File: src/rtl/cpu_program_loader.sv
// cpu_program_loader: streams (address, word) pairs into the CPU memory write
// port, then runs the CPU for a programmed number of cycles and captures the
// resulting result/carry.
// Optional feature macro: LOADER_CHECKSUM_EN adds a running XOR checksum output
// over every accepted word since the last return to IDLE.
module cpu_program_loader #(
    parameter int DATA_W = 32,
    parameter int ADDR_W = 11,
    parameter int RUN_W  = 16
) (
    input  logic              clk,
    input  logic              resetn,
    input  logic              in_valid,
    output logic              in_ready,
    input  logic [ADDR_W-1:0] in_adrs,
    input  logic [DATA_W-1:0] in_data,
    input  logic              in_last,
    input  logic [RUN_W-1:0]  run_cycles,
    input  logic              abort,
    input  logic              done_ack,
    output logic              w_enable,
    output logic [ADDR_W-1:0] w_adrs,
    output logic [DATA_W-1:0] w_instruction,
    output logic              cpu_en,
    input  logic [DATA_W-1:0] cpu_result,
    input  logic              cpu_carry,
    output logic [DATA_W-1:0] cap_result,
    output logic              cap_carry,
    output logic              done,
    output logic              busy,
`ifdef LOADER_CHECKSUM_EN
    output logic [DATA_W-1:0] checksum,
`endif
    output logic [ADDR_W:0]   word_count
);

    typedef enum logic [1:0] {
        S_IDLE,
        S_LOAD,
        S_RUN,
        S_DONE
    } state_t;

    localparam logic [ADDR_W:0] WORD_COUNT_MAX = {1'b1, {ADDR_W{1'b0}}};

    state_t           state;
    state_t           state_next;
    logic             accept;
    logic             enter_idle;
    logic [RUN_W-1:0] run_cnt;

    // State register; everything restarts in IDLE on reset.
    always_ff @(posedge clk or negedge resetn) begin
        if (!resetn) begin
            state <= S_IDLE;
        end else begin
            state <= state_next;
        end
    end

    // Next-state, handshake and status decode; abort overrides every other transition.
    always_comb begin
        state_next = state;
        in_ready   = 1'b0;
        busy       = 1'b1;
        done       = 1'b0;
        accept     = 1'b0;
        case (state)
            S_IDLE: begin
                busy     = 1'b0;
                in_ready = 1'b1;
                if (in_valid) begin
                    accept     = 1'b1;
                    state_next = in_last ? S_RUN : S_LOAD;
                end
            end
            S_LOAD: begin
                in_ready = 1'b1;
                if (in_valid) begin
                    accept = 1'b1;
                    if (in_last) begin
                        state_next = S_RUN;
                    end
                end
            end
            S_RUN: begin
                if (run_cnt == '0) begin
                    state_next = S_DONE;
                end
            end
            S_DONE: begin
                done = 1'b1;
                if (done_ack) begin
                    state_next = S_IDLE;
                end
            end
            default: begin
                state_next = S_IDLE;
            end
        endcase
        if (abort) begin
            state_next = S_IDLE;
            accept     = 1'b0;
        end
        enter_idle = (state_next == S_IDLE) && (state != S_IDLE);
    end

    // Memory write port: each accepted word becomes a single write strobe one cycle later.
    always_ff @(posedge clk or negedge resetn) begin
        if (!resetn) begin
            w_enable      <= 1'b0;
            w_adrs        <= '0;
            w_instruction <= '0;
        end else begin
            w_enable <= accept;
            if (accept) begin
                w_adrs        <= in_adrs;
                w_instruction <= in_data;
            end
        end
    end

    // Run counter and CPU enable: cpu_en is registered so it starts only after the final write cycle.
    always_ff @(posedge clk or negedge resetn) begin
        if (!resetn) begin
            run_cnt <= '0;
            cpu_en  <= 1'b0;
        end else begin
            cpu_en <= 1'b0;
            if (accept && in_last) begin
                run_cnt <= run_cycles;
            end else if ((state == S_RUN) && !abort && (run_cnt != '0)) begin
                cpu_en  <= 1'b1;
                run_cnt <= run_cnt - 1'b1;
            end
        end
    end

    // Result capture at the edge that closes the last run cycle (or immediately for a zero-length run).
    always_ff @(posedge clk or negedge resetn) begin
        if (!resetn) begin
            cap_result <= '0;
            cap_carry  <= 1'b0;
        end else if ((state == S_RUN) && (run_cnt == '0) && !abort) begin
            cap_result <= cpu_result;
            cap_carry  <= cpu_carry;
        end
    end

    // Saturating count of words written since the last return to IDLE.
    always_ff @(posedge clk or negedge resetn) begin
        if (!resetn) begin
            word_count <= '0;
        end else if (enter_idle) begin
            word_count <= '0;
        end else if (accept && (word_count != WORD_COUNT_MAX)) begin
            word_count <= word_count + 1'b1;
        end
    end

`ifdef LOADER_CHECKSUM_EN
    // Running XOR of accepted words, cleared whenever the loader returns to IDLE.
    always_ff @(posedge clk or negedge resetn) begin
        if (!resetn) begin
            checksum <= '0;
        end else if (enter_idle) begin
            checksum <= '0;
        end else if (accept) begin
            checksum <= checksum ^ in_data;
        end
    end
`endif

endmodule

File: config.mk
export PLATFORM = asap7
export DESIGN_NAME = cpu_program_loader
export DESIGN_NICKNAME = d
export VERILOG_FILES = /design/src/rtl/cpu_program_loader.sv
export SDC_FILE = /design/constraint.sdc
export NUM_CORES = 1
export LEC_CHECK = 0
export BUFFER_PORTS_ARGS = -buffer_cell BUFx4_ASAP7_75t_R
export CAP_MARGIN = 10
export CORE_AREA = 1 1 17 17.2
export CORNER = BC
export DETAILED_ROUTE_END_ITERATION = 10
export DIE_AREA = 0 0 18 18.2
export MAX_ROUTING_LAYER = M5
export PLACE_DENSITY_LB_ADDON = 0.15
export SLEW_MARGIN = 15
export SYNTH_ARGS = -nofsm -noshare
export SYNTH_HDL_FRONTEND = slang
export SYNTH_SLANG_ARGS = --single-unit
File: constraint.sdc
# times in ps, capacitances in fF
create_clock -name clk -period 240 [get_ports clk]
set_input_delay 72 -clock clk [delete_from_list [all_inputs] [get_ports clk]]
set_output_delay 72 -clock clk [all_outputs]
set_load 0.5 [all_outputs]
# Word-level counts from Yosys, hierarchy flattened

Index checks and enable logic that the tools add are counted.
Widths: inputs -> output; s select.

Memories: 0
Input bits: 98
Bits in read-only memories: 0
Bits in latches: 0
RAM bits: 0
Flip-flop bits (word level): 108

Divide/modulo/power cells: 0
Reductions and logical operators: 16
$mul: 0
Muxes and demuxes: 20
Equality and inequality tests: 4
$lt $le $gt $ge: 0
Add/sub/neg operators: 2
Bitwise logic cells: 0
Shift operators: 0

Operator list:

| cell                  | count |
|---|---|
| $mux 16               | 2 |
| $mux 12               | 2 |
| $logic_not 16->1      | 1 |
| $reduce_bool 16->1    | 1 |
| $sub 16x1->16 const B | 1 |
| $mux 2                | 7 |
| $add 12x1->12 const B | 1 |
| $ne 12x12->1 const B  | 1 |
| $mux 1                | 8 |
| $pmux 2 s4            | 1 |
| $logic_and 1x1->1     | 7 |
| $reduce_bool 2->1     | 3 |
| $eq 2x2->1 const B    | 2 |
| $logic_not 2->1       | 2 |
| $eq 2x1->1 const B    | 1 |
| $reduce_or 2->1       | 1 |
| $logic_not 1->1       | 1 |

# Depth between registers and ports, before layout

Gate-level depths: netlist (run 1).

Depth after elaboration: 7
Depth in mapped cells: 9
Gate-level depth less buffers: 6

# Least setup slack after synthesis (run 1)

OpenSTA, ideal clock, no wires.

Path kind: input-to-reg
From: in abort
To: reg cap_result[14]
Data required time: 225.3 ps
Setup slack: 14.0 ps
Buffers on the path: 2
Arrival time: 211.3 ps
Cell stages on the path: 6
Cell sequence: OR3x4 > OR4x1 > BUFx3 > BUFx3 > NAND2x1 > OA21x2

Cells in the longest elaborated chain, start to end: 2

Ends and longest elaborated chain:

| what                   | line | RTL |
|---|---|---|
| start: declaration     | 19   | `input logic abort,` |
| $logic_not 1->1        | 144  | `end else if ((state == S_RUN) && (run_cnt == '0) && !abort) begin` |
| $logic_and 1x1->1      | 144  |  |
| end signal: assignment | 145  | `cap_result <= cpu_result;` |
| end: declaration       | 27   | `output logic [DATA_W-1:0] cap_result,` |

No other way between the ends.
A chain may end at the register's enable or synchronous reset.

# Worst setup path after layout (run 1)

From: reg state[1]
To: out done

Cells in the longest elaborated chain, start to end: 2

Ends and longest elaborated chain:

| what                     | line | RTL |
|---|---|---|
| start: declaration       | 46   | `state_t state;` |
| start signal: assignment | 57   | `state <= state_next;` |
| $eq 2x2->1               | 68   | `case (state)` |
| $mux 1                   | 68   |  |
| end: declaration         | 29   | `output logic done,` |

No other way between the ends.

==> results.toml, run 1 <==
[cts]
clk_latency_ps = 52
cts_buffers = 9
clk_pin_slew_worst_paths_ps = 24
cts.path.max_buffers = 2
hold_buffers = 0
tritoncts = "done"
numClockSinks = 108
htreeDepth = 3
ctsRootBufferMaster = "BUFx4"
cts_resized = 0
postCtsSetupBuffers = 0

[timing]
fin_crit_sh = 0.9534
finalSetupTns_ps = 0
max_freq_ghz = 4.370
worst_slew_pin_slew_ps = 122.4
grt_setup_unrepaired = "false"
maxSlewViolCount = 0
min_period_ps = 228.8
relSlewSlack = 0.6176
hold_viol = 0
clock_skew_ps = 5.117
setup_violations = 0

[detailed_routing]
via_count = 5822
wirelength_um = 1865
postRouteAntennaNets = 0
drtIter0Drc = 118
drtPass1Iterations = 4
wl_per_cell_um = 1.923
via_per_inst = 6.002
drc = 0

[power]
total_power_uw = 1558
p_per_area_nw_per_um2 = 14640
ir_worst_vdd_uv = 4238
p_leak_uw = 0.05742

[place]
routabilityCongestion = 0.5849
place_inst = 954
dp_hpwl_um = 1436
place_area_um2 = 104.5
port_buffers = 190

[logic_synthesis]
yosysWarnings = 1
netlist_area_um2 = 75.73
syn-mean-instance-area_um2 = 0.1437
ys_ff_latch = 108
syn_inst = 527
yosysSeqAreaShare = 0.5406
ys_types = 38

[floorplan]
ios = 191
die_y_um = 18.20
design.die.area_um2 = 327.6
start_util = 0.2984
die_w_um = 18
rows = 59
coreArea_um2 = 253.8

[cells_and_area]
final_util = 0.4194
fin_cells = 970
area_growth_pct = 40.53
design_area_um2 = 106.4
register_area_um2 = 40.94
antenna_cells = 0
fillers = 1284
finalNetCount = 945
multi_input_area_um2 = 27.53
layout-drive-gt1-share = 0.4190

[critical_path]
worst_ep_required_time_ps = 168
reg2regPathDepth = 6
r2r_slack_ps = 13
worstReg2RegEnd = "run_cnt[15]"
worstReg2RegStart = "run_cnt[4]"
cp_max_fo = 8
cp-end-kind = "output port"
path_class = "reg -> out"
crit_arrival_ps = 157
worstSetupStartpointType = "register"

[global_route]
track_usage = 0.08985
grt_pass1_wl_um = 2884
grt_pass1_vias = 5653
overflow = 0
grt_max_degree = 50

[hold_path]
hp-class = "in -> async"

[run_status]
status = "finished clean"

[job]
max-cap-violations = 0
final cells by class:
cell class                 count  area share
clock buffer                  11     0.01096
clock inverter                 5    0.006987
inverter                     111     0.04658
multi-input combinational    282      0.2587
sequential                   108      0.3847
tap                          118     0.03233
tie                          108     0.04439
timing repair buffer         227      0.2154
worst max-delay path by stage:
| stage | slack (ps) | cells past startpoint | to | startpoint |
|---|---|---|---|---|
| 6_report | 11 | 2 | done | state[1] |
| 4_1_cts | 9 | 2 | done | state[1] |
| 5_1_grt | 2 | 2 | done | state[1] |
| 3_5_place_dp | 4 | 6 | cap_result[19] | abort |
| 3_3_place_gp | 5 | 6 | cap_result[19] | abort |
| 2_1_floorplan | 14 | 6 | cap_result[14] | abort |
synth_stat cells (all sizes together):
| cell | n | area share |
|---|---|---|
| INV | 111 | 0.065 |
| DFFASRHQN | 108 | 0.54 |
| AO21 | 55 | 0.064 |
| AND2 | 48 | 0.055 |
| NAND2 | 48 | 0.055 |
| OA21 | 42 | 0.057 |
| BUF | 25 | 0.030 |
| AND3 | 20 | 0.023 |
| OR3 | 12 | 0.015 |
| AND4 | 7 | 0.0094 |
| OR4 | 6 | 0.0083 |
| AO221 | 5 | 0.0096 |
| OAI21 | 5 | 0.0077 |
| OR2 | 5 | 0.0073 |
| AOI21 | 4 | 0.0062 |
| XNOR2 | 4 | 0.0085 |
| AO32 | 3 | 0.0046 |
| OA211 | 3 | 0.0046 |
| OR5 | 3 | 0.0046 |
| AND5 | 2 | 0.0031 |
| OA33 | 2 | 0.0039 |
| XOR2 | 2 | 0.0042 |
| AO222 | 1 | 0.0023 |
| NAND3 | 1 | 0.0021 |
| NOR2 | 1 | 0.0012 |
| NOR3 | 1 | 0.0021 |
| OA222 | 1 | 0.0023 |
| OAI22 | 1 | 0.0019 |
| TIEHI | 1 | 0.00058 |
per-stage QoR:
step	worst slack (ps)	hold WS, ps
floorplan	14.00	40.59
global placement	5.141	42.46
detailed placement	4.253	42.48
CTS	9.244	35.08
global route	1.779	33.10
finish	11.19	35.06
flip-flops by register name, indices dropped and copies added (netlist names):
signal,flops
state,2
cap_result,32
w_instruction,32
word_count,12
w_adrs,11
w_enable,1
cpu_en,1
cap_carry,1
run_cnt,16
power breakdown:
part           internal, µW  leakage (µW)  total [µW]  switching, µW
sequential              652        0.0126         703           51.1
combinational           289        0.0435         478            190
clock                   133       0.00131         376            243
metal layers:
metal | global-route usage | routed length (µm)
M7 | - | 0
M4 | 0.02188 | 154
M2 | 0.1669 | 806
M5 | 0.02738 | 100
M3 | 0.1248 | 802
M6 | - | 0
placed cells by master (no fill, tap or decap), types with 4 or more instances in the layout:
| master | netlist | layout |
|---|---|---|
| TIEHIx1 | 1 | 108 |
| OR4x1 | 5 | 4 |
| AOI21x1 | 4 | 4 |
| OAI21x1 | 5 | 5 |
| BUFx4 | 0 | 199 |
| DFFASRHQNx1 | 108 | 108 |
| BUFx6f | 3 | 5 |
| OR3x1 | 9 | 9 |
| AND3x1 | 20 | 20 |
| AO21x1 | 55 | 55 |
| INVx1 | 110 | 110 |
| AND4x1 | 7 | 7 |
| BUFx3 | 3 | 32 |
| XNOR2x2 | 4 | 4 |
| NAND2x1 | 48 | 48 |
| AO221x1 | 5 | 5 |
| AND2x2 | 48 | 48 |
| OA21x2 | 42 | 42 |
critical path: stages, from the launching register on:
cell         delay, ps
DFFASRHQNx1         64
NOR2x1              19
BUFx4               23
logic make-up (layout without fill, tap and decap cells):
family	Yosys count	in the layout	share of synthesized area
buf+inv	136	354	0.09549
xor+xnor	6	6	0.01271
flops	108	108	0.5406
other cells	1	108	0.0005776
simple gates	154	154	0.1873
compound gates	122	122	0.1633
No activity file was read; power rests on OpenSTA's default activity.
==> inputs of run 2 (changes only) <==
--- a/config.mk
+++ b/config.mk
@@ -13,6 +13,7 @@
 export DIE_AREA = 0 0 18 18.2
 export MAX_ROUTING_LAYER = M5
 export PLACE_DENSITY_LB_ADDON = 0.15
+export REMOVE_ABC_BUFFERS = 1
 export SLEW_MARGIN = 15
 export SYNTH_ARGS = -nofsm -noshare
 export SYNTH_HDL_FRONTEND = slang
==> results.toml, run 2 (synthesized netlist as in run 1, its figures left out) <==
[timing]
relSlewSlack = 0.7166
fin_crit_sh = 0.9697
max_freq_ghz = 4.297
hold_viol = 0
clock_skew_ps = 4.521
worst_slew_pin_slew_ps = 90.68
min_period_ps = 232.7
setup_violations = 0
maxSlewViolCount = 0
setup_ws_ps = 7.274
grt_setup_unrepaired = "false"
timing.hold.ws_ps = 28.89

[place]
routabilityCongestion = 0.5869
dp_hpwl_um = 1469
place_inst = 947
port_buffers = 190
pre_cts_ws_ps = 3.435
place_area_um2 = 104.0

[cells_and_area]
layout_commonest_cell = "BUFx4"
final_util = 0.4169
final_cell_mix = "BUFx4, INVx1, DFFASRHQNx1, TIEHIx1, AO21x1"
finalNetCount = 940
antenna_cells = 0
layout-drive-gt1-share = 0.4142
fillers = 1302
register_area_um2 = 40.94
top_regs = "cap_result: 32 flops, w_instruction: 32 flops, run_cnt: 16 flops"
multi_input_area_um2 = 27.53
fin_cells = 963
area_growth_pct = 39.70
design_area_um2 = 105.8

[power]
power_frac_comb = 0.316
ir_worst_vdd_uv = 3770
power_switching_uw = 478.7
p_sw_frac = 0.3135
p_clk_frac = 0.223
p_per_area_nw_per_um2 = 14430
p_leak_uw = 0.05665
seqPwrFrac = 0.461
power.internal_uw = 1048

[cts]
cts_buffers = 9
numClockSinks = 108
tritoncts = "done"
hold_buffers = 0
clk_pin_slew_worst_paths_ps = 24
clk_latency_ps = 51
cts.path.max_buffers = 2
ctsRootBufferMaster = "BUFx4"
htreeDepth = 3

[critical_path]
worstReg2RegEnd = "run_cnt[3]"
worstSetupStartpointType = "register"
cp-end-kind = "register"
worst_ep_required_time_ps = 278
cp_max_fo = 9
reg2regPathDepth = 5
crit_arrival_ps = 270
r2r_slack_ps = 7
path_class = "reg -> reg"
worstReg2RegStart = "run_cnt[1]"

[global_route]
grt_max_degree = 39
grt_pass1_vias = 5533
overflow = 0
grt_pass1_wl_um = 2907
track_usage = 0.09059

[detailed_routing]
top_layer = "M5"
drtPass1Iterations = 3
wl_per_cell_um = 1.955
via_per_inst = 6.049
drtIter0Drc = 94
wirelength_um = 1883
wl_m4_um = 158
via_count = 5825
postRouteAntennaNets = 0
wl_m3_um = 816
drc = 0
m2Wirelength_um = 789

[floorplan]
rows = 59
ios = 191
design.die.area_um2 = 327.6
start_util = 0.2984
coreArea_um2 = 253.8
die_w_um = 18
die_y_um = 18.20

[job]
max-cap-violations = 0

[run_status]
status = "finished clean"

[hold_path]
hp-class = "in -> async"
run 2: area by class of cell:
type                            count  share of cell area
Timing Repair Buffer              222              0.2136
Clock buffer                        9            0.008683
Tie cell                          108             0.04465
Tap cell                          118             0.03252
Multi-Input combinational cell    282              0.2602
Sequential cell                   108              0.3870
Inverter                          111             0.04686
Clock inverter                      5            0.006477
run 2: through the flow:
| stage | total power (µW) | setup TNS, ps |
|---|---|---|
| final | 1527 | 0 |
| after global routing | 1583 | 0 |
| after CTS | 1533 | 0 |
| after detailed placement | 1198 | 0 |
| after global placement | 1198 | 0 |
| after floorplan | 950.6 | -7177 |
run 2: worst max path at each step:
stage	from	end	slack (ps)	cells after the start
after floorplan	abort	cap_carry	-105	4
final	run_cnt[1]	run_cnt[3]	7	5
after global routing	run_cnt[1]	run_cnt[15]	2	6
after global placement	abort	cap_carry	4	6
after CTS	word_count[0]	word_count[0]	5	3
after detailed placement	abort	cap_result[31]	3	6
run 2: routing by layer:
layer / vias to the layer above / track usage
M5: 0 / 0.03063
M7: - / -
M1: 2196 / -
M2: 3153 / 0.1690
M4: 121 / 0.01865
M3: 355 / 0.1258
M6: 0 / -
run 2: timing repair:
action | CTS | global route
endpoints found under the setup margin | 0 | 1
resized for setup | 0 | 0
setup buffers | 0 | 2
run 2: critical path, stage by stage (launching register included):
cell,delay [ps]
DFFASRHQNx1,54
AND4x1,38
AND4x1,50
OR2x6,33
OA21x2,18
OA222x2,24
run 2: power by group through the flow:
| stage | Combinational [µW] | Sequential, µW | Clock, µW |
|---|---|---|---|
| after floorplan | 224 | 727 | 0 |
| after global placement | 476 | 722 | 0 |
| after detailed placement | 477 | 721 | 0 |
| after CTS | 479 | 705 | 349 |
| after global routing | 507 | 709 | 367 |
| final | 482 | 704 | 341 |
==> inputs of run 3 (changes only) <==
==> constraint.sdc (replaced) <==
# times in ps, capacitances in fF
create_clock -name clk -period 240 [get_ports clk]
set_input_delay 36 -clock clk [delete_from_list [all_inputs] [get_ports clk]]
set_output_delay 36 -clock clk [all_outputs]
set_load 0.5 [all_outputs]
==> results.toml, run 3 (synthesized netlist as in run 1, its figures left out) <==
[timing]
relSlewSlack = 0.5952
clock_skew_ps = 4.830
worst_slew_pin_slew_ps = 129.5
fin_crit_sh = 0.9541
min_period_ps = 229.0
setup_violations = 0
maxSlewViolCount = 0
grt_setup_unrepaired = "false"
max_freq_ghz = 4.367
hold_viol = 0

[critical_path]
worstPathCellList = "BUFx3 > OR3x4 > OR4x2 > BUFx3 > NAND2x1 > OA21x2"
critical_path_buf_inv_count = 2
crit_arrival_ps = 267
worstReg2RegStart = "state[1]"
startpoint = "state[1]"
cp-end-kind = "register"
crit_family = "simple AND/OR/NAND/NOR gates"
cpMaxStageDelayCell = "DFFASRHQNx1"
path_class = "reg -> reg"
worstSetupStartpointType = "register"
worst_ep_required_time_ps = 278
max_stage_delay_ps = 56
cp_max_fo = 21
cp_common_cell = "BUFx3"

[detailed_routing]
via_per_inst = 5.924
drtIter0Drc = 104
postRouteAntennaNets = 0
drtPass1Iterations = 4
wirelength_um = 1881
wl_per_cell_um = 1.896
via_count = 5877
drc = 0

[cts]
htreeDepth = 3
cts_buffers = 9
cts.path.max_buffers = 2
ctsRootBufferMaster = "BUFx4"
clk_pin_slew_worst_paths_ps = 23
numClockSinks = 108
tritoncts = "done"
clk_latency_ps = 51

[cells_and_area]
area_growth_pct = 42.41
layout-drive-gt1-share = 0.4348
design_area_um2 = 107.8
finalNetCount = 968
top_regs = "cap_result: 32 flops, w_instruction: 32 flops, run_cnt: 16 flops"
layout_commonest_cell = "BUFx4"
fin_cells = 992
fillers = 1314
final_cell_mix = "BUFx4, INVx1, DFFASRHQNx1, TIEHIx1, AO21x1"
antenna_cells = 0

[run_status]
status = "finished clean"

[job]
max-cap-violations = 0

[floorplan]
design.die.area_um2 = 327.6
rows = 59
coreArea_um2 = 253.8
start_util = 0.2984
die_y_um = 18.20
die_w_um = 18
ios = 191

[place]
routabilityCongestion = 0.5908
place_inst = 939
dp_hpwl_um = 1454
place_area_um2 = 103.1
port_buffers = 190

[power]
p_per_area_nw_per_um2 = 14510
p_leak_uw = 0.05735
ir_worst_vdd_uv = 3836

[hold_path]
hp-start = "cpu_result[22]"
hp-class = "in -> reg"

[global_route]
overflow = 0
grt_pass1_vias = 5558
grt_pass1_wl_um = 2880
track_usage = 0.08944
grt_max_degree = 51
## run 3: changes by cell type in the layout (fill, tap and decap cells not counted), sizes merged
cell and change:
BUF +29
## run 3: power by group
| part | switching (µW) | internal, µW | leakage (µW) |
|---|---|---|---|
| sequential | 51.3 | 652 | 0.0126 |
| clock | 244 | 129 | 0.00128 |
| combinational | 195 | 293 | 0.0435 |
| total | 490 | 1070 | 0.0574 |
## run 3: final timing paths
kind	slack, ps	cells past startpoint	endpoint
setup reg to reg	11	6	cap_result[14]
min in group asynchronous	12	3	cap_result[2]
hold reg to reg	43	1	run_cnt[6]
max in group asynchronous	139	4	w_instruction[24]
hold / removal	4	2	cap_result[22]
setup / recovery	11	6	cap_result[14]
## run 3: timing repair
action	4_1_cts	5_1_grt
hold endpoints to repair	34	20
gates resized for setup	0	2
setup buffers	0	3
endpoints found under the setup margin	0	35
hold buffers	15	20
## run 3: metal layers
layer	GRT usage	wire length [µm]
M2	0.1664	794
M3	0.1275	845
M4	0.01818	143
M5	0.02650	98
M6	-	0
M7	-	0
## run 3: layout make-up
cell class	instances	area, µm²	area share
well taps	118	3.441	0.03190
clock buffers	10	1.094	0.01014
multi-input cells	282	27.57	0.2556
inverters	111	4.957	0.04596
repair buffers	250	24.36	0.2259
clock inverters	5	0.7582	0.007030
flip-flops and latches	108	40.94	0.3796
tie cells	108	4.724	0.04380
## run 3: metrics by stage
step / TNS, ps / util / hold WS [ps] / worst slack (ps) / power [µW]
after detailed placement: 0 / 0.4064 / 43.03 / 5.567 / 1196
after global routing: 0 / 0.4250 / 0.1961 / 3.511 / 1625
after CTS: 0 / 0.4180 / 0.007744 / 2.219 / 1571
final: 0 / 0.4250 / 4.216 / 11.01 / 1565
after global placement: 0 / 0.4064 / 42.77 / 10.75 / 1194
after floorplan: -6712 / - / 19.10 / -97.57 / 950.6
